This run uses the IHP SG13G2 PDK with a modified .lib file. The gates' delay, capacitance and power values were changed, so the results differ from those of the original IHP SG13G2. The other PDK files (.lef, .gds, wire RC) are unchanged.

## src/rtl/segcapture.sv

```systemverilog
// segcapture: seven-segment readback decoder.
// Watches a time-multiplexed, active-low four-digit display bus. Each
// digit's (an, seg) pair has to stay unchanged for SETTLE+1 edges before
// it is sampled once. The sampled pattern is mapped back to its hex
// nibble. After all four digits are held, the 16-bit value and the
// decimal points are published together with a one-cycle valid pulse.
module segcapture #(
    parameter int unsigned SETTLE = 4
) (
    input  logic        clk,
    input  logic        rst_n,
    input  logic [3:0]  an,
    input  logic [7:0]  seg,
    output logic [15:0] number,
    output logic [3:0]  dp,
    output logic        valid,
    output logic        err
);

    // cnt is 4 bits wide, which covers the legal SETTLE range 2..15.
    localparam logic [3:0] SETTLE_C  = 4'(SETTLE);
    localparam logic [3:0] SETTLE_M1 = 4'(SETTLE - 1);

    logic [3:0]  an_q;
    logic [7:0]  seg_q;
    logic [3:0]  cnt;

    logic [15:0] shadow;
    logic [3:0]  dpshadow;
    logic [3:0]  got;

    logic        same;
    logic        sel_one;
    logic [1:0]  sel_idx;
    logic [3:0]  sel_mask;
    logic        sample;
    logic        glyph_ok;
    logic [3:0]  glyph_nib;
    logic        blank;
    logic        complete;
    logic [3:0]  got_base;
    logic [3:0]  got_next;

    // Register the bus and count how long the current pair has been stable.
    always_ff @(posedge clk or negedge rst_n) begin
        if (!rst_n) begin
            an_q  <= 4'hF;
            seg_q <= 8'hFF;
            cnt   <= 4'd0;
        end else begin
            an_q  <= an;
            seg_q <= seg;
            if (!same) begin
                cnt <= 4'd0;
            end else if (cnt != SETTLE_C) begin
                cnt <= cnt + 4'd1;
            end
        end
    end

    // Find which digit is selected. Blanking and multi-select give no sample.
    always_comb begin
        sel_one  = 1'b1;
        sel_idx  = 2'd0;
        sel_mask = 4'b0000;
        unique case (an_q)
            4'b1110: begin sel_idx = 2'd0; sel_mask = 4'b0001; end
            4'b1101: begin sel_idx = 2'd1; sel_mask = 4'b0010; end
            4'b1011: begin sel_idx = 2'd2; sel_mask = 4'b0100; end
            4'b0111: begin sel_idx = 2'd3; sel_mask = 4'b1000; end
            default: sel_one = 1'b0;
        endcase
    end

    // Map the active-low segment pattern back to a hex nibble.
    always_comb begin
        glyph_ok  = 1'b1;
        glyph_nib = 4'h0;
        case (seg_q[6:0])
            7'h40: glyph_nib = 4'h0;
            7'h79: glyph_nib = 4'h1;
            7'h24: glyph_nib = 4'h2;
            7'h30: glyph_nib = 4'h3;
            7'h19: glyph_nib = 4'h4;
            7'h12: glyph_nib = 4'h5;
            7'h02: glyph_nib = 4'h6;
            7'h78: glyph_nib = 4'h7;
            7'h00: glyph_nib = 4'h8;
            7'h10: glyph_nib = 4'h9;
            7'h08: glyph_nib = 4'hA;
            7'h03: glyph_nib = 4'hB;
            7'h46: glyph_nib = 4'hC;
            7'h21: glyph_nib = 4'hD;
            7'h06: glyph_nib = 4'hE;
            7'h0E: glyph_nib = 4'hF;
            default: glyph_ok = 1'b0;
        endcase
    end

    // Sample qualification and next got vector. Completion clears got
    // first, so a sample that lands on the same edge still keeps its bit.
    always_comb begin
        same     = (an == an_q) && (seg == seg_q);
        blank    = (seg_q[6:0] == 7'h7F);
        sample   = sel_one && same && (cnt == SETTLE_M1);
        complete = (got == 4'hF);
        got_base = complete ? 4'h0 : got;
        got_next = got_base;
        if (sample && glyph_ok) begin
            got_next = got_base | sel_mask;
        end else if (sample && !blank) begin
            got_next = got_base & ~sel_mask;
        end
    end

    // Per-digit shadow capture and tracking of which digits have arrived.
    always_ff @(posedge clk or negedge rst_n) begin
        if (!rst_n) begin
            shadow   <= 16'h0000;
            dpshadow <= 4'h0;
            got      <= 4'h0;
        end else begin
            got <= got_next;
            if (sample && glyph_ok) begin
                shadow[4*sel_idx +: 4] <= glyph_nib;
                dpshadow[sel_idx]      <= ~seg_q[7];
            end
        end
    end

    // Publish a completed frame and generate the single-cycle pulses.
    always_ff @(posedge clk or negedge rst_n) begin
        if (!rst_n) begin
            number <= 16'h0000;
            dp     <= 4'h0;
            valid  <= 1'b0;
            err    <= 1'b0;
        end else begin
            valid <= complete;
            err   <= sample && !glyph_ok && !blank;
            if (complete) begin
                number <= shadow;
                dp     <= dpshadow;
            end
        end
    end

endmodule

```

## config.mk

```make
export PLATFORM = ihp-sg13g2
export DESIGN_NAME = segcapture
export DESIGN_NICKNAME = d
export VERILOG_FILES = /design/src/rtl/segcapture.sv
export SDC_FILE = /design/constraint.sdc
export NUM_CORES = 1
export LEC_CHECK = 0
export BUFFER_PORTS_ARGS = -buffer_cell sg13g2_buf_2
export CAP_MARGIN = 25
export CORE_MARGIN = 20
export CORE_UTILIZATION = 50
export DETAILED_ROUTE_END_ITERATION = 6
export GPL_TIMING_DRIVEN = 0
export LIB_FILES = /design/modified/sg13g2_stdcell_typ_1p20V_25C.lib
export PLACE_DENSITY = 0.81
export SLEW_MARGIN = 40
export SYNTH_ARGS = -nofsm -noshare
export SYNTH_HDL_FRONTEND = slang
export SYNTH_SLANG_ARGS = --single-unit
```

## constraint.sdc

```tcl
create_clock -name clk -period 5 [get_ports clk]
set_clock_uncertainty 0.2 [all_clocks]
set_input_delay 1 -clock clk [delete_from_list [all_inputs] [get_ports clk]]
set_output_delay 1 -clock clk [all_outputs]
set_load 0.01 [all_outputs]
```

## ihp-sg13g2_excerpts/config.mk

```make
# Some lines of ihp-sg13g2/config.mk
# A value set with ?= is a default, which the design's own settings replace.
export DONT_USE_CELLS += \
sg13g2_lgcp_1 \
sg13g2_sighold \
sg13g2_slgcp_1 \
sg13g2_dfrbp_2
export CORE_MARGIN ?= 17.5
export PLACE_DENSITY ?= 0.65
export MIN_ROUTING_LAYER    ?= Metal2
export MAX_ROUTING_LAYER    ?= Metal5
```

## ihp-sg13g2_excerpts/tech.lef

```lef
# Some lines of ihp-sg13g2/lef/sg13g2_tech.lef
LAYER Metal2
  TYPE ROUTING ;
  DIRECTION VERTICAL ;
  PITCH 0.48 ;
  WIDTH 0.20 ;
END Metal2
LAYER Metal3
  TYPE ROUTING ;
  DIRECTION HORIZONTAL ;
  PITCH 0.42 ;
  WIDTH 0.20 ;
END Metal3
LAYER Metal4
  TYPE ROUTING ;
  DIRECTION VERTICAL ;
  PITCH 0.48 ;
  WIDTH 0.20 ;
END Metal4
LAYER Metal5
  TYPE ROUTING ;
  DIRECTION HORIZONTAL ;
  PITCH 0.42 ;
  WIDTH 0.20 ;
END Metal5
# Some lines of ihp-sg13g2/lef/sg13g2_stdcell.lef
SITE CoreSite
  CLASS CORE ;
  SIZE 0.48 BY 3.78 ;
END CoreSite
```

## ihp-sg13g2_excerpts/setRC.tcl

```tcl
# Some lines of ihp-sg13g2/setRC.tcl
# Resistance in kohm and capacitance in pF, per um of wire. Final timing uses extracted values instead.
set_layer_rc -layer Metal2 -resistance 2.53519E-03 -capacitance 1.69121E-04
set_layer_rc -layer Metal3 -resistance 1.54329E-03 -capacitance 1.82832E-04
set_layer_rc -layer Metal4 -resistance 6.31424E-04 -capacitance 1.66454E-04
set_layer_rc -layer Metal5 -resistance 6.84051E-04 -capacitance 8.57431E-05
set_wire_rc -signal -resistance 2.07259E-03 -capacitance 1.73072E-04
set_wire_rc -clock -resistance 2.48603E-03 -capacitance 1.44812E-04
```

## ihp-sg13g2_excerpts/modified/cells.lib

```liberty
/* Modified .lib (not the original IHP SG13G2 values) */
/* Excerpt of the modified library that the flow read. It holds, for a selection of cell families,
   the type with the most total area after synthesis of run 1. It also covers part of the worst
   setup path after layout of run 1. Some of that path's arcs have their delay table, with only the
   index points near the path's slews and loads. Where several tables fit an arc's edges, the
   slowest sets its delay; tables that set no delay on this path are left out. Further tables are
   examples, with their first few index points only. Everything else is left out. */
/* /design/modified/sg13g2_stdcell_typ_1p20V_25C.lib (modified) */
library (sg13g2_stdcell_typ_1p20V_25C) {
  delay_model : table_lookup;
  capacitive_load_unit (1,pf);
  leakage_power_unit : "1pW";
  time_unit : "1ns";
  voltage_unit : "1V";
  nom_voltage : 1.2;
  power_lut_template (POWER_7x7ds1) {
    variable_1 : input_transition_time;
    variable_2 : total_output_net_capacitance;
  }
  lu_table_template (TIMING_DELAY_7x7ds1) {
    variable_1 : input_net_transition;
    variable_2 : total_output_net_capacitance;
  }
  power_lut_template (passive_POWER_7x1ds1) {
    variable_1 : input_transition_time;
  }
  cell (sg13g2_a21o_1) {
    area : 12.7008;
    cell_leakage_power : 210.534;
    pin (X) {
      direction : "output";
      function : "((A1*A2)+B1)";
      max_capacitance : 0.3;
      timing () {
        related_pin : "A1";
        timing_sense : positive_unate;
        timing_type : combinational;
        cell_rise (TIMING_DELAY_7x7ds1) {
          index_1 ("0.0186, 0.0966, 0.174");
          index_2 ("0.001, 0.0234, 0.039");
          values ( \
            "0.0662303, 0.124197, 0.160288", \
            "0.0956473, 0.153716, 0.18979", \
            "0.116495, 0.175485, 0.211586" \
          );
        }
      }
    }
    pin (A1) {
      direction : "input";
      capacitance : 0.00315239;
    }
    pin (A2) {
      direction : "input";
      capacitance : 0.00325651;
    }
    pin (B1) {
      direction : "input";
      capacitance : 0.00305269;
    }
  }
  cell (sg13g2_and2_1) {
    area : 9.072;
    cell_leakage_power : 269.716;
    pin (X) {
      direction : "output";
      function : "(A*B)";
      max_capacitance : 0.3;
    }
    pin (A) {
      direction : "input";
      capacitance : 0.0031782;
    }
    pin (B) {
      direction : "input";
      capacitance : 0.00317015;
    }
  }
  cell (sg13g2_and4_2) {
    area : 16.3296;
    pin (X) {
      direction : "output";
      function : "(A*B*C*D)";
      max_capacitance : 0.6;
      timing () {
        related_pin : "C";
        timing_sense : positive_unate;
        timing_type : combinational;
        cell_rise (TIMING_DELAY_7x7ds1) {
          index_1 ("0.0966, 0.174");
          index_2 ("0.001, 0.0468, 0.078");
          values ( \
            "0.204689, 0.310091, 0.36091", \
            "0.229523, 0.336144, 0.38667" \
          );
        }
      }
    }
    pin (A) {
      direction : "input";
      capacitance : 0.00296709;
    }
    pin (B) {
      direction : "input";
      capacitance : 0.00311572;
    }
    pin (C) {
      direction : "input";
      capacitance : 0.00311299;
    }
    pin (D) {
      direction : "input";
      capacitance : 0.00312138;
    }
  }
  cell (sg13g2_buf_2) {
    area : 9.072;
    pin (X) {
      direction : "output";
      function : "A";
      max_capacitance : 0.6;
      timing () {
        related_pin : "A";
        timing_sense : positive_unate;
        timing_type : combinational;
        cell_fall (TIMING_DELAY_7x7ds1) {
          index_1 ("0.0186, 0.0966");
          index_2 ("0.001, 0.0468, 0.078");
          values ( \
            "0.0659315, 0.132373, 0.170322", \
            "0.105115, 0.172961, 0.211002" \
          );
        }
      }
    }
    pin (A) {
      direction : "input";
      capacitance : 0.00330027;
    }
  }
  cell (sg13g2_buf_4) {
    area : 14.5152;
    cell_leakage_power : 775.914;
    pin (X) {
      direction : "output";
      function : "A";
      max_capacitance : 1.2;
    }
    pin (A) {
      direction : "input";
      capacitance : 0.00466471;
    }
  }
  cell (sg13g2_dfrbpq_1) {
    area : 48.9888;
    cell_leakage_power : 627.935;
    pin (Q) {
      direction : "output";
      function : "IQ";
      max_capacitance : 0.3;
      timing () {
        related_pin : "CLK";
        timing_sense : non_unate;
        timing_type : rising_edge;
        cell_rise (TIMING_DELAY_7x7ds1) {
          index_1 ("0.0186, 0.0966, 0.174");
          index_2 ("0.001, 0.0234");
          values ( \
            "0.139118, 0.197185", \
            "0.172556, 0.231135", \
            "0.195401, 0.253873" \
          );
        }
      }
    }
    pin (CLK) {
      direction : "input";
      capacitance : 0.00401604;
      internal_power () {
        rise_power (passive_POWER_7x1ds1) {
          index_1 ("0.0186, 0.0966");
          values ( \
            "0.0115991, 0.0111935" \
          );
        }
      }
    }
    pin (D) {
      direction : "input";
      capacitance : 0.00205845;
    }
    pin (RESET_B) {
      direction : "input";
      capacitance : 0.00737566;
    }
    ff (IQ,IQN) {
      clear : "RESET_B'";
      clocked_on : "CLK";
      next_state : "D";
    }
  }
  cell (sg13g2_inv_1) {
    area : 5.4432;
    cell_leakage_power : 75.6038;
    pin (Y) {
      direction : "output";
      function : "!(A)";
      max_capacitance : 0.3;
      timing () {
        related_pin : "A";
        timing_sense : negative_unate;
        timing_type : combinational;
        cell_rise (TIMING_DELAY_7x7ds1) {
          index_1 ("0.0186, 0.0966");
          index_2 ("0.001, 0.0234");
          values ( \
            "0.0168631, 0.0696155", \
            "0.0326634, 0.104451" \
          );
        }
      }
    }
    pin (A) {
      direction : "input";
      capacitance : 0.00329757;
    }
  }
  cell (sg13g2_mux2_1) {
    area : 18.144;
    cell_leakage_power : 339.948;
    pin (X) {
      direction : "output";
      function : "(!S*A0)+(S*A1)";
      max_capacitance : 0.3;
      timing () {
        related_pin : "S";
        timing_sense : negative_unate;
        timing_type : combinational;
        when : "(A0 * !A1)";
        cell_rise (TIMING_DELAY_7x7ds1) {
          index_1 ("0.174, 0.3294");
          index_2 ("0.001, 0.0234, 0.039");
          values ( \
            "0.211966, 0.298616, 0.353139", \
            "0.24871, 0.33544, 0.39004" \
          );
        }
      }
      internal_power () {
        related_pin : "S";
        rise_power (POWER_7x7ds1) {
          index_1 ("0.0186, 0.0966");
          index_2 ("0.001, 0.0234, 0.039");
          values ( \
            "0.00689835, 0.0071876, 0.0072085", \
            "0.00682893, 0.00710351, 0.0071479" \
          );
        }
      }
    }
    pin (A0) {
      direction : "input";
      capacitance : 0.00358691;
    }
    pin (A1) {
      direction : "input";
      capacitance : 0.00372115;
    }
    pin (S) {
      direction : "input";
      capacitance : 0.0065149;
    }
  }
  cell (sg13g2_nand3_1) {
    area : 9.072;
    cell_leakage_power : 170.01;
    pin (Y) {
      direction : "output";
      function : "!(A*B*C)";
      max_capacitance : 0.3;
      timing () {
        related_pin : "A";
        timing_sense : negative_unate;
        timing_type : combinational;
        cell_fall (TIMING_DELAY_7x7ds1) {
          index_1 ("0.0966, 0.174");
          index_2 ("0.001, 0.0234, 0.039");
          values ( \
            "0.0603959, 0.18886, 0.270286", \
            "0.0745009, 0.219526, 0.302563" \
          );
        }
      }
    }
    pin (A) {
      direction : "input";
      capacitance : 0.00342693;
    }
    pin (B) {
      direction : "input";
      capacitance : 0.00358129;
    }
    pin (C) {
      direction : "input";
      capacitance : 0.00354521;
    }
  }
  cell (sg13g2_nor3_1) {
    area : 9.072;
    cell_leakage_power : 148.331;
    pin (Y) {
      direction : "output";
      function : "!(A+B+C)";
      max_capacitance : 0.3;
    }
    pin (A) {
      direction : "input";
      capacitance : 0.00352285;
    }
    pin (B) {
      direction : "input";
      capacitance : 0.00353604;
    }
    pin (C) {
      direction : "input";
      capacitance : 0.00339155;
    }
  }
  cell (sg13g2_nor4_2) {
    area : 21.7728;
    pin (Y) {
      direction : "output";
      function : "!(A+B+C+D)";
      max_capacitance : 0.6;
      timing () {
        related_pin : "A";
        timing_sense : negative_unate;
        timing_type : combinational;
        cell_rise (TIMING_DELAY_7x7ds1) {
          index_1 ("0.0186, 0.0966");
          index_2 ("0.001, 0.0468");
          values ( \
            "0.122324, 0.424725", \
            "0.150326, 0.453332" \
          );
        }
      }
    }
    pin (A) {
      direction : "input";
      capacitance : 0.00673789;
    }
    pin (B) {
      direction : "input";
      capacitance : 0.00668908;
    }
    pin (C) {
      direction : "input";
      capacitance : 0.00663631;
    }
    pin (D) {
      direction : "input";
      capacitance : 0.00647474;
    }
  }
  cell (sg13g2_o21ai_1) {
    area : 9.072;
    cell_leakage_power : 225.419;
    pin (Y) {
      direction : "output";
      function : "!((A1+A2)*B1)";
      max_capacitance : 0.3;
      timing () {
        related_pin : "A1";
        timing_sense : negative_unate;
        timing_type : combinational;
        cell_rise (TIMING_DELAY_7x7ds1) {
          index_1 ("0.0186, 0.0966");
          index_2 ("0.001, 0.0234, 0.039");
          values ( \
            "0.0768677, 0.257171, 0.380632", \
            "0.109651, 0.294437, 0.418223" \
          );
        }
      }
      internal_power () {
        related_pin : "B1";
        rise_power (POWER_7x7ds1) {
          index_1 ("0.0186, 0.0966, 0.174");
          index_2 ("0.001, 0.0234");
          values ( \
            "0.00177792, 0.00231708", \
            "0.00161691, 0.00206929", \
            "0.00177258, 0.00191743" \
          );
        }
      }
    }
    pin (A1) {
      direction : "input";
      capacitance : 0.00418072;
    }
    pin (A2) {
      direction : "input";
      capacitance : 0.00414234;
    }
    pin (B1) {
      direction : "input";
      capacitance : 0.00397994;
    }
  }
  cell (sg13g2_or4_1) {
    area : 14.5152;
    cell_leakage_power : 143.966;
    pin (X) {
      direction : "output";
      function : "(A+B+C+D)";
      max_capacitance : 0.3;
      timing () {
        related_pin : "A";
        timing_sense : positive_unate;
        timing_type : combinational;
        cell_rise (TIMING_DELAY_7x7ds1) {
          index_1 ("0.0186, 0.0966, 0.174");
          index_2 ("0.001, 0.0234, 0.039");
          values ( \
            "0.068901, 0.139935, 0.185004", \
            "0.112843, 0.18372, 0.228804", \
            "0.143207, 0.215344, 0.260264" \
          );
        }
      }
    }
    pin (A) {
      direction : "input";
      capacitance : 0.00390765;
    }
    pin (B) {
      direction : "input";
      capacitance : 0.0037707;
    }
    pin (C) {
      direction : "input";
      capacitance : 0.00372123;
    }
    pin (D) {
      direction : "input";
      capacitance : 0.00359726;
    }
  }
  cell (sg13g2_xnor2_1) {
    area : 14.5152;
    cell_leakage_power : 446.016;
    pin (Y) {
      direction : "output";
      function : "!(A^B)";
      max_capacitance : 0.3;
      timing () {
        related_pin : "A";
        timing_sense : positive_unate;
        timing_type : combinational;
        when : "B";
        cell_fall (TIMING_DELAY_7x7ds1) {
          index_1 ("0.0186, 0.0966, 0.174");
          index_2 ("0.001, 0.0234");
          values ( \
            "0.0519709, 0.122603", \
            "0.0779158, 0.148697", \
            "0.095027, 0.166157" \
          );
        }
      }
    }
    pin (A) {
      direction : "input";
      capacitance : 0.00640884;
    }
    pin (B) {
      direction : "input";
      capacitance : 0.00580067;
    }
  }
}
```

# results with the modified .lib
**Word level (Yosys, flattened, before mapping)**

Cells that the tools add are included.

- Output and inout port bits: 22
- Register bits after elaboration: 62
- Logic and storage cells: 73

- Shift-type cells: 2
- $add $sub $neg: 2
- Reductions and logical operators: 13
- Equal/unequal tests: 26
- Muxes and demuxes: 14
- Bitwise operators: 4
- $lt $le $gt $ge: 2

Operators by type and width:

| cell | number |
|---|---|
| 4-bit case mux with 15 select lines | 1 |
| 7-bit == test (second input constant) | 5 |
| 4-bit negator with 34-bit output | 1 |
| 4-bit by 34-bit variable shift with 16-bit output (first input constant) | 1 |
| 4-bit by 34-bit indexed part select with 16-bit output | 1 |
| 7-bit by 5-bit == test with 1-bit output (second input constant) | 3 |
| 7-bit by 6-bit == test with 1-bit output (second input constant) | 3 |
| 4-bit 2-to-1 mux | 5 |
| 16-bit bitwise mux | 1 |
| 4-bit == test (second input constant) | 4 |
| 4-bit case mux with 4 select lines | 1 |
| 16-bit OR reduction | 1 |
| 7-bit by 2-bit == test with 1-bit output (second input constant) | 2 |
| 7-bit by 4-bit == test with 1-bit output (second input constant) | 2 |
| 8-bit == test | 1 |
| 1-bit logical AND | 8 |
| 7-bit by 3-bit == test with 1-bit output (second input constant) | 1 |
| 7-bit logical NOT | 1 |
| 2-bit case mux with 3 select lines | 1 |
| 4-bit by 1-bit adder with 4-bit output (second input constant) | 1 |
| 4-bit bitwise AND | 1 |
| 4-bit bitwise mux | 1 |
| 4-bit by 2-bit == test with 1-bit output (second input constant) | 1 |
| 4-bit by 3-bit == test with 1-bit output (second input constant) | 1 |
| other kinds (12) | 15 |

**Logic depth before layout (Yosys ltp)**

Gate-level depths: netlist of run 1.

- Depth in word-level cells: 8
- Mapped depth: 9
- Depth with buffers taken out: 6

**Least setup slack after synthesis of run 1**

OpenSTA, ideal clock, no wires.

- Kind: input to register
- Start point: input an[0]
- End point: register shadow[2]
- Setup time: 0.113 ns
- Slack: 2.698 ns
- Buffers on the path: 1
- Data required time: 4.687 ns
- Arrival: 1.990 ns
- Cell stages on the path: 6
- Cells stage by stage: xnor2_1 > nor4_2 > and4_2 > and4_1 > buf_4 > mux2_1

- Word-level cells in the longest chain between the ends: 5

RTL lines:

| item | RTL line | RTL |
|---|---|---|
| from (decl) | 12 | `input logic [3:0] an,` |
| 4-bit == test | 103 | `same = (an == an_q) && (seg == seg_q);` |
| 1-bit logical AND | 103 |  |
| 1-bit logical AND (2 in a row) | 105 | `sample = sel_one && same && (cnt == SETTLE_M1);` |
| 1-bit logical AND | 124 | `if (sample && glyph_ok) begin` |
| to (signal, indexed assignment) | 125 | `shadow[4*sel_idx +: 4] <= glyph_nib;` |
| to (decl) | 28 | `logic [15:0] shadow;` |

No other way between the ends.
A chain may end at the register's enable or synchronous reset.

**Final worst setup path of run 1**

- Start point: input an[0]
- End point: register shadow[15]

Same word-level chain as after synthesis.

**Use of the excerpt's cells after synthesis of run 1**

Cells by type:

| library cell | number | area of all instances (um^2) |
|---|---|---|
| dfrbpq_1 | 62 | 3037.3 |
| mux2_1 | 36 | 653.2 |
| o21ai_1 | 20 | 181.4 |
| xnor2_1 | 12 | 174.2 |
| inv_1 | 22 | 119.8 |
| nand3_1 | 10 | 90.7 |
| nor3_1 | 10 | 90.7 |
| and2_1 | 8 | 72.6 |
| buf_4 | 5 | 72.6 |
| nor4_2 | 3 | 65.3 |
| or4_1 | 4 | 58.1 |
| a21o_1 | 4 | 50.8 |
| buf_2 | 4 | 36.3 |
| and4_2 | 1 | 16.3 |
| types not in the excerpt (19) | 71 | 736.5 |
| total | 272 | 5455.7 |

**Slew, load and delay along the final worst setup path of run 1**

Loads are pin plus wire capacitance. Wire resistance can move a delay away from a plain table lookup.

- Kind: input to register
- Arrival at the input port: 1.0000 ns

Arcs:

| library cell | timing arc | edge in and out | input wire delay (ns) | slew at the input (ns) | fanout | output load (pF) | cell delay (ns) | output arrival (ns) |
|---|---|---|---|---|---|---|---|---|
| buf_2 | A->X | fall->fall | 0.0000 | 0.0001 | 2 | 0.0118 | 0.0721 | 1.0721 |
| xnor2_1 | A->Y | fall->fall | 0.0001 | 0.0321 | 2 | 0.0133 | 0.0952 | 1.1675 |
| nor4_2 | A->Y | fall->rise | 0.0001 | 0.0689 | 2 | 0.0116 | 0.2101 | 1.3777 |
| and4_2 | C->X | rise->rise | 0.0001 | 0.1725 | 6 | 0.0280 | 0.2916 | 1.6695 |
| nand3_1 | A->Y | rise->fall | 0.0004 | 0.0966 | 4 | 0.0386 | 0.2676 | 1.9374 |
| mux2_1 | S->X | fall->rise | 0.0008 | 0.2915 | 1 | 0.0036 | 0.2498 | 2.1881 |

- Arrival: 2.1881 ns
- Data required time: 5.0944 ns
- Slack: 2.9063 ns

# results with the modified .lib
==> run_results.csv, run 1 <==
group,metric,value,unit
grt,grt_antenna_before_repair,0,
sta,tns,0,ps
drt,drt_wl_total,8700,um
logic_synthesis,ys_top_cells_by_area,"dfrbpq_1 56%, mux2_1 12%, o21ai_1 3.3%",
drt,drt_iter0_drc,196,
logic_synthesis,synth.largest_area_cell,"dfrbpq_1",
clock_network,cts_buffers,17,
drt,via_per_inst,6.18,
worst_setup_path,worst_setup_path_start_kind,"input pin",
logic_synthesis,ys_ff_latch,62,
worst_setup_path,cp_max_fo,6,
clock_network,cts.sinks,62,
final_layout,final_nets,360,
sta,slew_headroom,0.850,
place,gp_congestion,0.519,
worst_setup_path,r2r_start,"seg_q[5]",
grt,grt.busiest_layer,"Metal2",
logic_synthesis,avgSynthCellArea,20.1,um2
flow_run,drv_cap,0,
final_layout,utilization,0.619,
power,power.leakage,0.361,uW
grt,grt_max_degree,17,
grt,overflow,0,
power,peakVddDrop,1.48,mV
status,status,"complete, but fails checks",
floorplanning,die_h,144,um
place,dp_cells,327,
floorplanning,die-area,0.0209,mm2
floorplanning,start_util,0.533,
grt,metal3_usage,0.103,
logic_synthesis,ys_seq_area_frac,0.557,
sta,fin_hold_ws,102,ps
worst_setup_path,reg2reg_depth,9,
logic_synthesis,synthTopCellsByCount,"62 x dfrbpq_1, 36 x mux2_1, 22 x inv_1, 20 x o21ai_1, 12 x xnor2_1",
logic_synthesis,syn_nets,286,
worst_setup_path,r2r_slack,2920,ps
floorplanning,core-area,0.0102,mm2
logic_synthesis,ys_warn_count,1,
drt,metal2Wirelength,4180,um
worst_setup_path,crit_required,5090,ps
sta,slew_viol_final,0,
logic_synthesis,ys_types,33,
sta,timing.fmax,478,MHz
worst_setup_path,cp.arrival,2190,ps
floorplanning,rows,26,
grt,metal2_usage,0.135,
drt,drc,0,
final_layout,fin_cells,346,
min_path,hold_path.startpoint,"shadow[9]",
drt,dr_wl_metal3,4300,um
power,power_density,175,mW/mm2
clock_network,h-tree-depth,4,
min_path,hold_path_depth,2,
clock_network,tritoncts,"built",
sta,period_minus_slack,2090,ps
sta,drv_fanout,1,
drt,ant_nets,0,
min_path,min_to,"shadow[9]",
place,io_buffers,35,
sta,setup_viol,0,
sta,grt_setup_unrepaired,"no",
final_layout,multiInputGateArea,0.00212,mm2
sta,worst_slew_pin_slew,377,ps
grt,grt_pass1_vias,2251,
final_layout,drive_above_1_share,0.205,
sta,hold_viol,0,
worst_setup_path,reg2reg_to,"dpshadow[1]",
clock_network,clock_path_buffers,2,
logic_synthesis,yosysMostFrequentCell,"dfrbpq_1",
floorplanning,die_w,144,um
drt,wl_per_cell,25.2,um
final_layout,fillers,513,
logic_synthesis,yosys_most_used_dff,"dfrbpq_1",
clock_network,clk_pin_slew,40,ps
final_layout,antennaDiodeCount,0,
sta,period_share,0.419,
worst_setup_path,worst_setup_path_end_kind,"register",
min_path,hold_path.class,"register to register",
worst_setup_path,worstSetupPathType,"input pin to register",
logic_synthesis,synthCells,272,
drt,dr_wl_metal4,228,um
clock_network,cts_resized,0,
grt,grt_pass1_wl,13900,um
grt,grt_usage,0.0592,
clock_network,cts_setup_buffers,0,
status,violations,"fanout limit",
logic_synthesis,syn_area,0.00546,mm2
floorplanning,pin_count,36,
place,dp_hpwl,6830,um
floorplanning,taps,0,
logic_synthesis,synth_top_cell_area_share,0.557,
drt,via_count,2137,
drt,dr.pass1.iters,4,
clock_network,root_buffer,"buf_4",
final_layout,areaGrowthSynthToFinish,16.2,%
clock_network,hold_buffers,0,
final_layout,register_area,0.00304,mm2
grt,grt_use_metal4,0.00153,
clock_network,clock_latency,390,ps
how the worst max path moves through the flow:
stage / start / endpoint / slack [ps] / depth (start not counted)
floorplan: an[0] / shadow[2] / 2700 / 6
global placement: seg[4] / dpshadow[0] / 2530 / 7
detailed placement: an[0] / shadow[15] / 2510 / 6
CTS: an[0] / shadow[15] / 2930 / 6
global route: seg_q[5] / dpshadow[1] / 2820 / 9
finish: an[0] / shadow[15] / 2910 / 6
metrics by stage:
step | instance area (um2) | total power, uW | worst slack (ps)
floorplan | 5460 | 741 | 2700
global placement | 5770 | 759 | 2530
detailed placement | 5920 | 762 | 2510
CTS | 6340 | 1110 | 2930
global route | 6340 | 1140 | 2820
finish | 6340 | 1110 | 2910
cell type report:
type                       instances  share of cell area
inverter                          22              0.0189
sequential                        62               0.479
clock buffer                      19              0.0664
multi-input combinational        174               0.335
buffer                            14              0.0280
timing repair buffer              55              0.0730
kinds of logic (layout without fill, tap and decap cells):
family          Yosys count  after routing  share of synthesized area
compound gates           31             31                     0.0565
xor+xnor                 17             17                     0.0452
buf+inv                  36            110                     0.0545
flops                    62             62                      0.557
mux                      36             36                      0.120
simple gates             90             90                      0.167
layer usage:
layer	vias up	part of all wire
Metal5	-	0
Metal1	1143	-
Metal4	0	0.026
Metal2	952	0.48
Metal3	42	0.49
layout by cell type, fill, tap and decap left out, drive strengths merged:
cell	n
dfrbpq	62
mux2	36
nand2	12
xor2	5
nand3	10
nor4	9
nand3b	4
and4	3
nand4	6
a221oi	1
nor2	8
or3	2
or2	2
nand2b	3
and2	8
xnor2	12
inv	22
or4	4
a21oi	2
a22oi	4
nor2b	8
and3	1
nor3	10
a21o	4
buf	88
o21ai	20
worst max-delay path, cell delays in order:
cell and delay [ps]:
buf_2 70, xnor2_1 100, nor4_2 210, and4_2 290, nand3_1 270, mux2_1 250
power breakdown:
part	total, uW	switching (uW)	internal [uW]
clock	352	169	183
combinational	48.1	33.5	14.5
sequential	707	3.76	703
state kept, by name, summed over array words and instances (netlist names):
register / flops
number: 16
shadow: 16
seg_q: 8
an_q: 4
cnt: 4
dp: 4
dpshadow: 4
got: 4
err: 1
valid: 1
Power figures use the tool's default switching activity.
==> inputs of run 2 (changes only) <==
--- a/config.mk
+++ b/config.mk
@@ -5,6 +5,7 @@
 export SDC_FILE = /design/constraint.sdc
 export NUM_CORES = 1
 export LEC_CHECK = 0
+export ABC_AREA = 1
 export BUFFER_PORTS_ARGS = -buffer_cell sg13g2_buf_2
 export CAP_MARGIN = 25
 export CORE_MARGIN = 20
@@ -12,7 +13,7 @@
 export DETAILED_ROUTE_END_ITERATION = 6
 export GPL_TIMING_DRIVEN = 0
 export LIB_FILES = /design/modified/sg13g2_stdcell_typ_1p20V_25C.lib
-export PLACE_DENSITY = 0.81
+export PLACE_DENSITY = 0.84
 export SLEW_MARGIN = 40
 export SYNTH_ARGS = -nofsm -noshare
 export SYNTH_HDL_FRONTEND = slang
==> constraint.sdc (replaced) <==
create_clock -name clk -period 1.7 [get_ports clk]
set_clock_uncertainty 0.2 [all_clocks]
set_input_delay 0.34 -clock clk [delete_from_list [all_inputs] [get_ports clk]]
set_output_delay 0.34 -clock clk [all_outputs]
set_load 0.01 [all_outputs]
# results with the modified .lib
==> run 2 against run 1 <==
The run still ends with fanout limit unresolved. Largest power group unchanged. Critical path type is now register to register. Critical path depth up 7. Sequential share of layout area down 2.8 points. Clock power rose to 3.0 times the previous value. Sequential power increased to 3.0 times the previous value. Largest cell class unchanged.
==> run_results.csv, run 2 <==
group,metric,value,unit
status,status,"complete, but fails checks",
status,violations,"fanout limit",
power,power,3260,uW
sta,period_share,0.976,
logic_synthesis,syn_area,0.00542,mm2
clock_network,clk_pin_slew,40,ps
place,gp_congestion,0.514,
clock_network,clock_path_buffers,2,
final_layout,areaGrowthSynthToFinish,25.2,%
final_layout,top_regs,"number (16), shadow (16), seg_q (8)",
grt,overflow,0,
logic_synthesis,syn_nets,337,
logic_synthesis,ys_types,20,
sta,period_minus_slack,1660,ps
logic_synthesis,synthTopCellsByCount,"87 x nand2_1, 62 x dfrbpq_1, 43 x inv_1, 27 x nand3_1, 22 x nor2_1",
power,power.leakage,0.355,uW
worst_setup_path,slowest_stage,"dfrbpq_2",
clock_network,clock_latency,400,ps
worst_setup_path,path_cells,"xor2_1 > nand2_1 > nor2_2 > nand4_1 > buf_2 > buf_1 > buf_1 > buf_1 > buf_1 > buf_1 > buf_2 > buf_1 > o21ai_1",
logic_synthesis,yosysMostFrequentCell,"nand2_1",
clock_network,cts.sinks,62,
drt,metal2Wirelength,5120,um
drt,drt_iter0_drc,142,
drt,via_count,2494,
floorplanning,die-area,0.0208,mm2
min_path,hold_path.startpoint,"shadow[14]",
grt,grt_pass1_vias,2532,
clock_network,h-tree-depth,4,
final_layout,layout_commonest_cell,"nand2_1",
worst_setup_path,r2r_start,"seg_q[1]",
worst_setup_path,worstSetupPathType,"register to register",
logic_synthesis,ys_seq_area_frac,0.561,
worst_setup_path,worst_setup_path_start_kind,"register",
clock_network,tritoncts,"built",
place,dp_hpwl,6980,um
logic_synthesis,yosys_most_used_dff,"dfrbpq_1",
drt,dr.pass1.iters,4,
final_layout,fillers,478,
drt,dr_wl_metal3,4050,um
worst_setup_path,cp.arrival,1740,ps
floorplanning,die_h,144,um
grt,grt_pass1_wl,15400,um
logic_synthesis,synth.largest_area_cell,"dfrbpq_1",
sta,slew_viol_final,0,
sta,hold_viol,0,
sta,timing.fmax,603,MHz
worst_setup_path,cp_max_fo,3,
logic_synthesis,ys_warn_count,1,
sta,grt_setup_unrepaired,"yes",
grt,grt_max_degree,17,
worst_setup_path,crit_required,1780,ps
clock_network,root_buffer,"buf_4",
grt,grt_antenna_before_repair,0,
floorplanning,taps,0,
grt,grt_usage,0.0647,
worst_setup_path,slowest_delay,180,ps
clock_network,cts_buffers,17,
floorplanning,core-area,0.0102,mm2
sta,setup_viol,0,
worst_setup_path,cpMostUsedCell,"buf_1",
logic_synthesis,ys_top_cells_by_area,"dfrbpq_1 56%, nand2_1 12%, mux2_1 6.7%",
worst_setup_path,crit_buf_inv,8,
logic_synthesis,synth_top_cell_area_share,0.561,
min_path,hold_path.class,"register to register",
drt,ant_nets,0,
worst_setup_path,crit_family,"buffers and inverters",
drt,drc,0,
sta,slew_headroom,0.869,
drt,via_per_inst,5.76,
power,peakVddDrop,5.14,mV
drt,wl_per_cell,22.3,um
worst_setup_path,worst_setup_path_end_kind,"register",
drt,dr_wl_metal4,491,um
worst_setup_path,worstSetupStartpoint,"seg_q[1]",
power,power_density,481,mW/mm2
logic_synthesis,synthCells,323,
sta,drv_fanout,1,
drt,drt_wl_total,9660,um
final_layout,antennaDiodeCount,0,
sta,worst_slew_pin_slew,328,ps
final_layout,layout_common_cells,"86 x nand2_1, 51 x dfrbpq_1, 43 x inv_1, 43 x buf_2, 33 x buf_1",
final_layout,drive_above_1_share,0.217,
floorplanning,rows,26,
place,io_buffers,35,
logic_synthesis,ys_ff_latch,62,
floorplanning,start_util,0.532,
final_layout,utilization,0.665,
flow_run,drv_cap,0,
floorplanning,die_w,144,um
floorplanning,pin_count,36,
final_layout,final_nets,447,
logic_synthesis,avgSynthCellArea,16.8,um2
[run 2: cell types whose count changed in the layout (fill, tap and decap cells not counted), sizes merged, moves of 11 or more]
cell,change
nand2,+76
nand3,+17
nand4,+13
inv,+21
mux2,-16
nor2,+19
dlygate4sd3,+12
buf,+18
xnor2,-11
o21ai,-18
[run 2: cell type report]
cell class              instances  area [um2]  share of cell area
clock buffers                  19         421              0.0621
inverters                      43         234              0.0345
repair buffers                 91         909               0.134
plain buffers                   8         131              0.0193
flip-flops and latches         62        3060               0.451
multi-input cells             210        2030               0.299
[run 2: worst paths after layout]
kind	slack (ps)	depth (start not counted)	end
max	40	13	cnt[2]
min	60	2	shadow[14]
max reg2reg	40	13	cnt[2]
min reg2reg	60	2	shadow[14]
max in group asynchronous	490	5	shadow[1]
min in group asynchronous	220	3	an_q[2]
[run 2: per-stage QoR]
step	setup TNS [ps]	setup WS [ps]	cells	area (um2)	hold WS (ps)
floorplan	0	227	323	5420	41.6
global placement	-6120	-114	358	5730	50.3
detailed placement	-8750	-451	377	5870	54.4
CTS	0	4.01	423	6630	35.8
global route	-323	-44.5	433	6780	68.4
finish	0	40.8	433	6780	62.2
[run 2: kinds of logic (layout without fill, tap and decap cells)]
kind of cell    after synthesis  after routing  synth area share
xor+xnor                     13             13            0.0348
flops                        62             62             0.561
buf+inv                      51            161            0.0673
compound gates                4              4           0.00670
mux                          20             20            0.0670
simple gates                173            173             0.263
[run 2: repair_timing]
action	in CTS	in global routing
setup endpoints to repair	23	26
hold endpoints to repair	12	0
gates cloned	0	0
hold buffers	12	0
gates resized for setup	10	17
pin swaps	3	14
setup buffers	15	13
[run 2: report_power, final]
| part | internal [uW] | switching [uW] |
|---|---|---|
| Sequential | 2080 | 10.5 |
| Clock | 539 | 501 |
| Combinational | 44.0 | 89.4 |
| Total | 2660 | 601 |
[run 2: worst reg2reg max path, stage by stage (launching register included)]
cell      delay [ps]
dfrbpq_2         180
xor2_1           110
nand2_1           80
nor2_2            90
nand4_1          140
buf_2            130
buf_1             80
buf_1             80
buf_1             80
buf_1             70
buf_1             70
buf_2             70
buf_1             70
o21ai_1          100
[run 2: metal layers]
| metal | vias to the layer above | part of all wire | track usage |
|---|---|---|---|
| Metal1 | 1311 | - | - |
| Metal2 | 1097 | 0.53 | 0.167 |
| Metal3 | 86 | 0.42 | 0.0990 |
| Metal4 | 0 | 0.051 | 0.00132 |
| Metal5 | - | 0 | 0 |
==> inputs of run 3 (changes only) <==
--- a/config.mk
+++ b/config.mk
@@ -12,6 +12,7 @@
 export CORE_UTILIZATION = 50
 export DETAILED_ROUTE_END_ITERATION = 6
 export GPL_TIMING_DRIVEN = 0
+export HOLD_SLACK_MARGIN = 0.12
 export LIB_FILES = /design/modified/sg13g2_stdcell_typ_1p20V_25C.lib
 export PLACE_DENSITY = 0.84
 export SLEW_MARGIN = 40
# results with the modified .lib
==> run 3 against run 2 <==
The flow still finishes with violations (fanout limit). Critical path depth stayed put. Largest cell class unchanged. Cell count increased by 6.9%. Clock-buffer cell count did not move.
==> run_results.csv, run 3 (synthesis gave the netlist of run 2 again) <==
group,metric,value,unit
power,power_density,452,mW/mm2
grt,grt_max_degree,17,
drt,wl_per_cell,22.9,um
power,power_frac_seq,0.638,
grt,metal2_usage,0.185,
floorplanning,pin_count,36,
floorplanning,die_w,144,um
floorplanning,taps,0,
sta,slew_viol_final,0,
worst_setup_path,r2r_start,"an_q[3]",
power,power.leakage,0.350,uW
final_layout,fillers,435,
floorplanning,start_util,0.532,
clock_network,h-tree-depth,4,
sta,hold_viol,0,
worst_setup_path,worstSetupPathType,"register to register",
worst_setup_path,crit_required,1780,ps
drt,drc,0,
drt,via_per_inst,5.65,
min_path,hold_path.class,"register to register",
clock_network,root_buffer,"buf_4",
grt,grt_pass1_vias,2657,
power,p_comb_frac,0.043,
worst_setup_path,cp_max_fo,4,
power,peakVddDrop,5.96,mV
worst_setup_path,cp.arrival,1720,ps
final_layout,fin_area,0.00724,mm2
flow_run,drv_cap,0,
floorplanning,rows,26,
clock_network,tritoncts,"built",
sta,drv_fanout,1,
drt,drt_iter0_drc,203,
grt,metal3_usage,0.102,
worst_setup_path,reg2reg_to,"cnt[2]",
drt,via_count,2615,
place,place_area,0.00587,mm2
grt,grt_use_metal4,0.00110,
grt,overflow,0,
grt,grt.busiest_layer,"Metal2",
grt,grt_antenna_before_repair,0,
final_layout,layout_common_cells,"86 x nand2_1, 50 x dfrbpq_1, 43 x inv_1, 43 x buf_2, 39 x dlygate4sd3_1",
power,sw_frac_of_total,0.186,
clock_network,clock_path_buffers,2,
floorplanning,die_h,144,um
floorplanning,core-area,0.0102,mm2
clock_network,clock_latency,400,ps
min_path,hold_path.startpoint,"number[12]",
power,internal_power,2660,uW
sta,slew_headroom,0.866,
place,dp_hpwl,6980,um
place,io_buffers,35,
grt,grt_pass1_wl,16300,um
status,violations,"fanout limit",
drt,ant_nets,0,
sta,worst_slew_pin_slew,336,ps
floorplanning,die-area,0.0208,mm2
sta,fin_hold_ws,128,ps
power,power,3280,uW
clock_network,cts.sinks,62,
sta,period_share,0.965,
worst_setup_path,reg2reg_depth,13,
grt,grt_usage,0.0692,
sta,period_minus_slack,1640,ps
final_layout,final_nets,477,
sta,timing.fmax,609,MHz
power,pwr-share-clk,0.320,
clock_network,cts_buffers,17,
drt,drt_wl_total,10600,um
worst_setup_path,worstSetupStartpoint,"an_q[3]",
final_layout,drive_above_1_share,0.207,
sta,setup_viol,0,
final_layout,areaGrowthSynthToFinish,33.7,%
final_layout,layout_commonest_cell,"nand2_1",
final_layout,top_regs,"number (16), shadow (16), seg_q (8)",
power,power_switching,610,uW
worst_setup_path,worst_setup_path_start_kind,"register",
final_layout,antennaDiodeCount,0,
status,status,"complete, but fails checks",
clock_network,clk_pin_slew,40,ps
place,gp_congestion,0.514,
worst_setup_path,worst_setup_path_end_kind,"register",
drt,dr.pass1.iters,4,
worst_setup_path,r2r_slack,60,ps
worst_setup_path,critical_path.endpoint,"cnt[2]",
## run 3: cell types whose count changed in the layout (fill, tap and decap cells not counted), sizes merged
| cell | delta |
|---|---|
| buf | +3 |
| dlygate4sd3 | +27 |
## run 3: power by group through the flow
stage	combinational, uW	clock, uW	sequential, uW
floorplan	55.1	0	2110
global placement	97.7	0	2110
detailed placement	109	0	2110
CTS	124	1060	2090
global route	154	1120	2090
finish	140	1050	2090
## run 3: worst max-delay path: stages, from the launching register on
cell and delay (ps):
dfrbpq_2 190, xor2_1 90, nand2_1 70, nor2_2 80, nand4_1 150, buf_1 110, buf_2 80, buf_1 70
buf_1 70, buf_1 70, buf_1 80, buf_1 70, buf_1 70, o21ai_1 110
## run 3: metrics by stage
step                setup TNS, ps  utilization  std cells  worst slack (ps)
detailed placement          -8750        0.576        377              -451
global placement            -6120        0.563        358              -114
finish                          0        0.711        463              59.0
floorplan                       0            -        323               227
global route                 -239        0.711        463             -36.4
CTS                             0        0.694        450              4.01
## run 3: final cells by class
type | count | area, um2 | area share
Timing Repair Buffer | 121 | 1370 | 0.189
Buffer | 8 | 131 | 0.0180
Sequential cell | 62 | 3060 | 0.422
Inverter | 43 | 234 | 0.0323
Clock buffer | 19 | 421 | 0.0581
Multi-Input combinational cell | 210 | 2030 | 0.280
## run 3: worst min path at each step
| stage | end | slack [ps] | cells past startpoint |
|---|---|---|---|
| 2_1_floorplan | shadow[13] | 40 | 2 |
| 3_3_place_gp | shadow[10] | 50 | 2 |
| 3_5_place_dp | shadow[13] | 50 | 2 |
| 4_1_cts | dpshadow[1] | 120 | 2 |
| 5_1_grt | number[0] | 130 | 1 |
| 6_report | number[12] | 130 | 1 |
## run 3: per-layer routing
| metal | vias up | wire length [um] |
|---|---|---|
| Metal4 | 0 | 563 |
| Metal1 | 1369 | - |
| Metal2 | 1156 | 5790 |
| Metal5 | - | 0 |
| Metal3 | 90 | 4250 |
## run 3: what timing repair did
item,CTS,global route
pin swaps,3,14
hold endpoints to repair,36,0
endpoints found under the setup margin,23,26
resized for setup,10,17
hold buffers,39,0
setup buffers,15,17
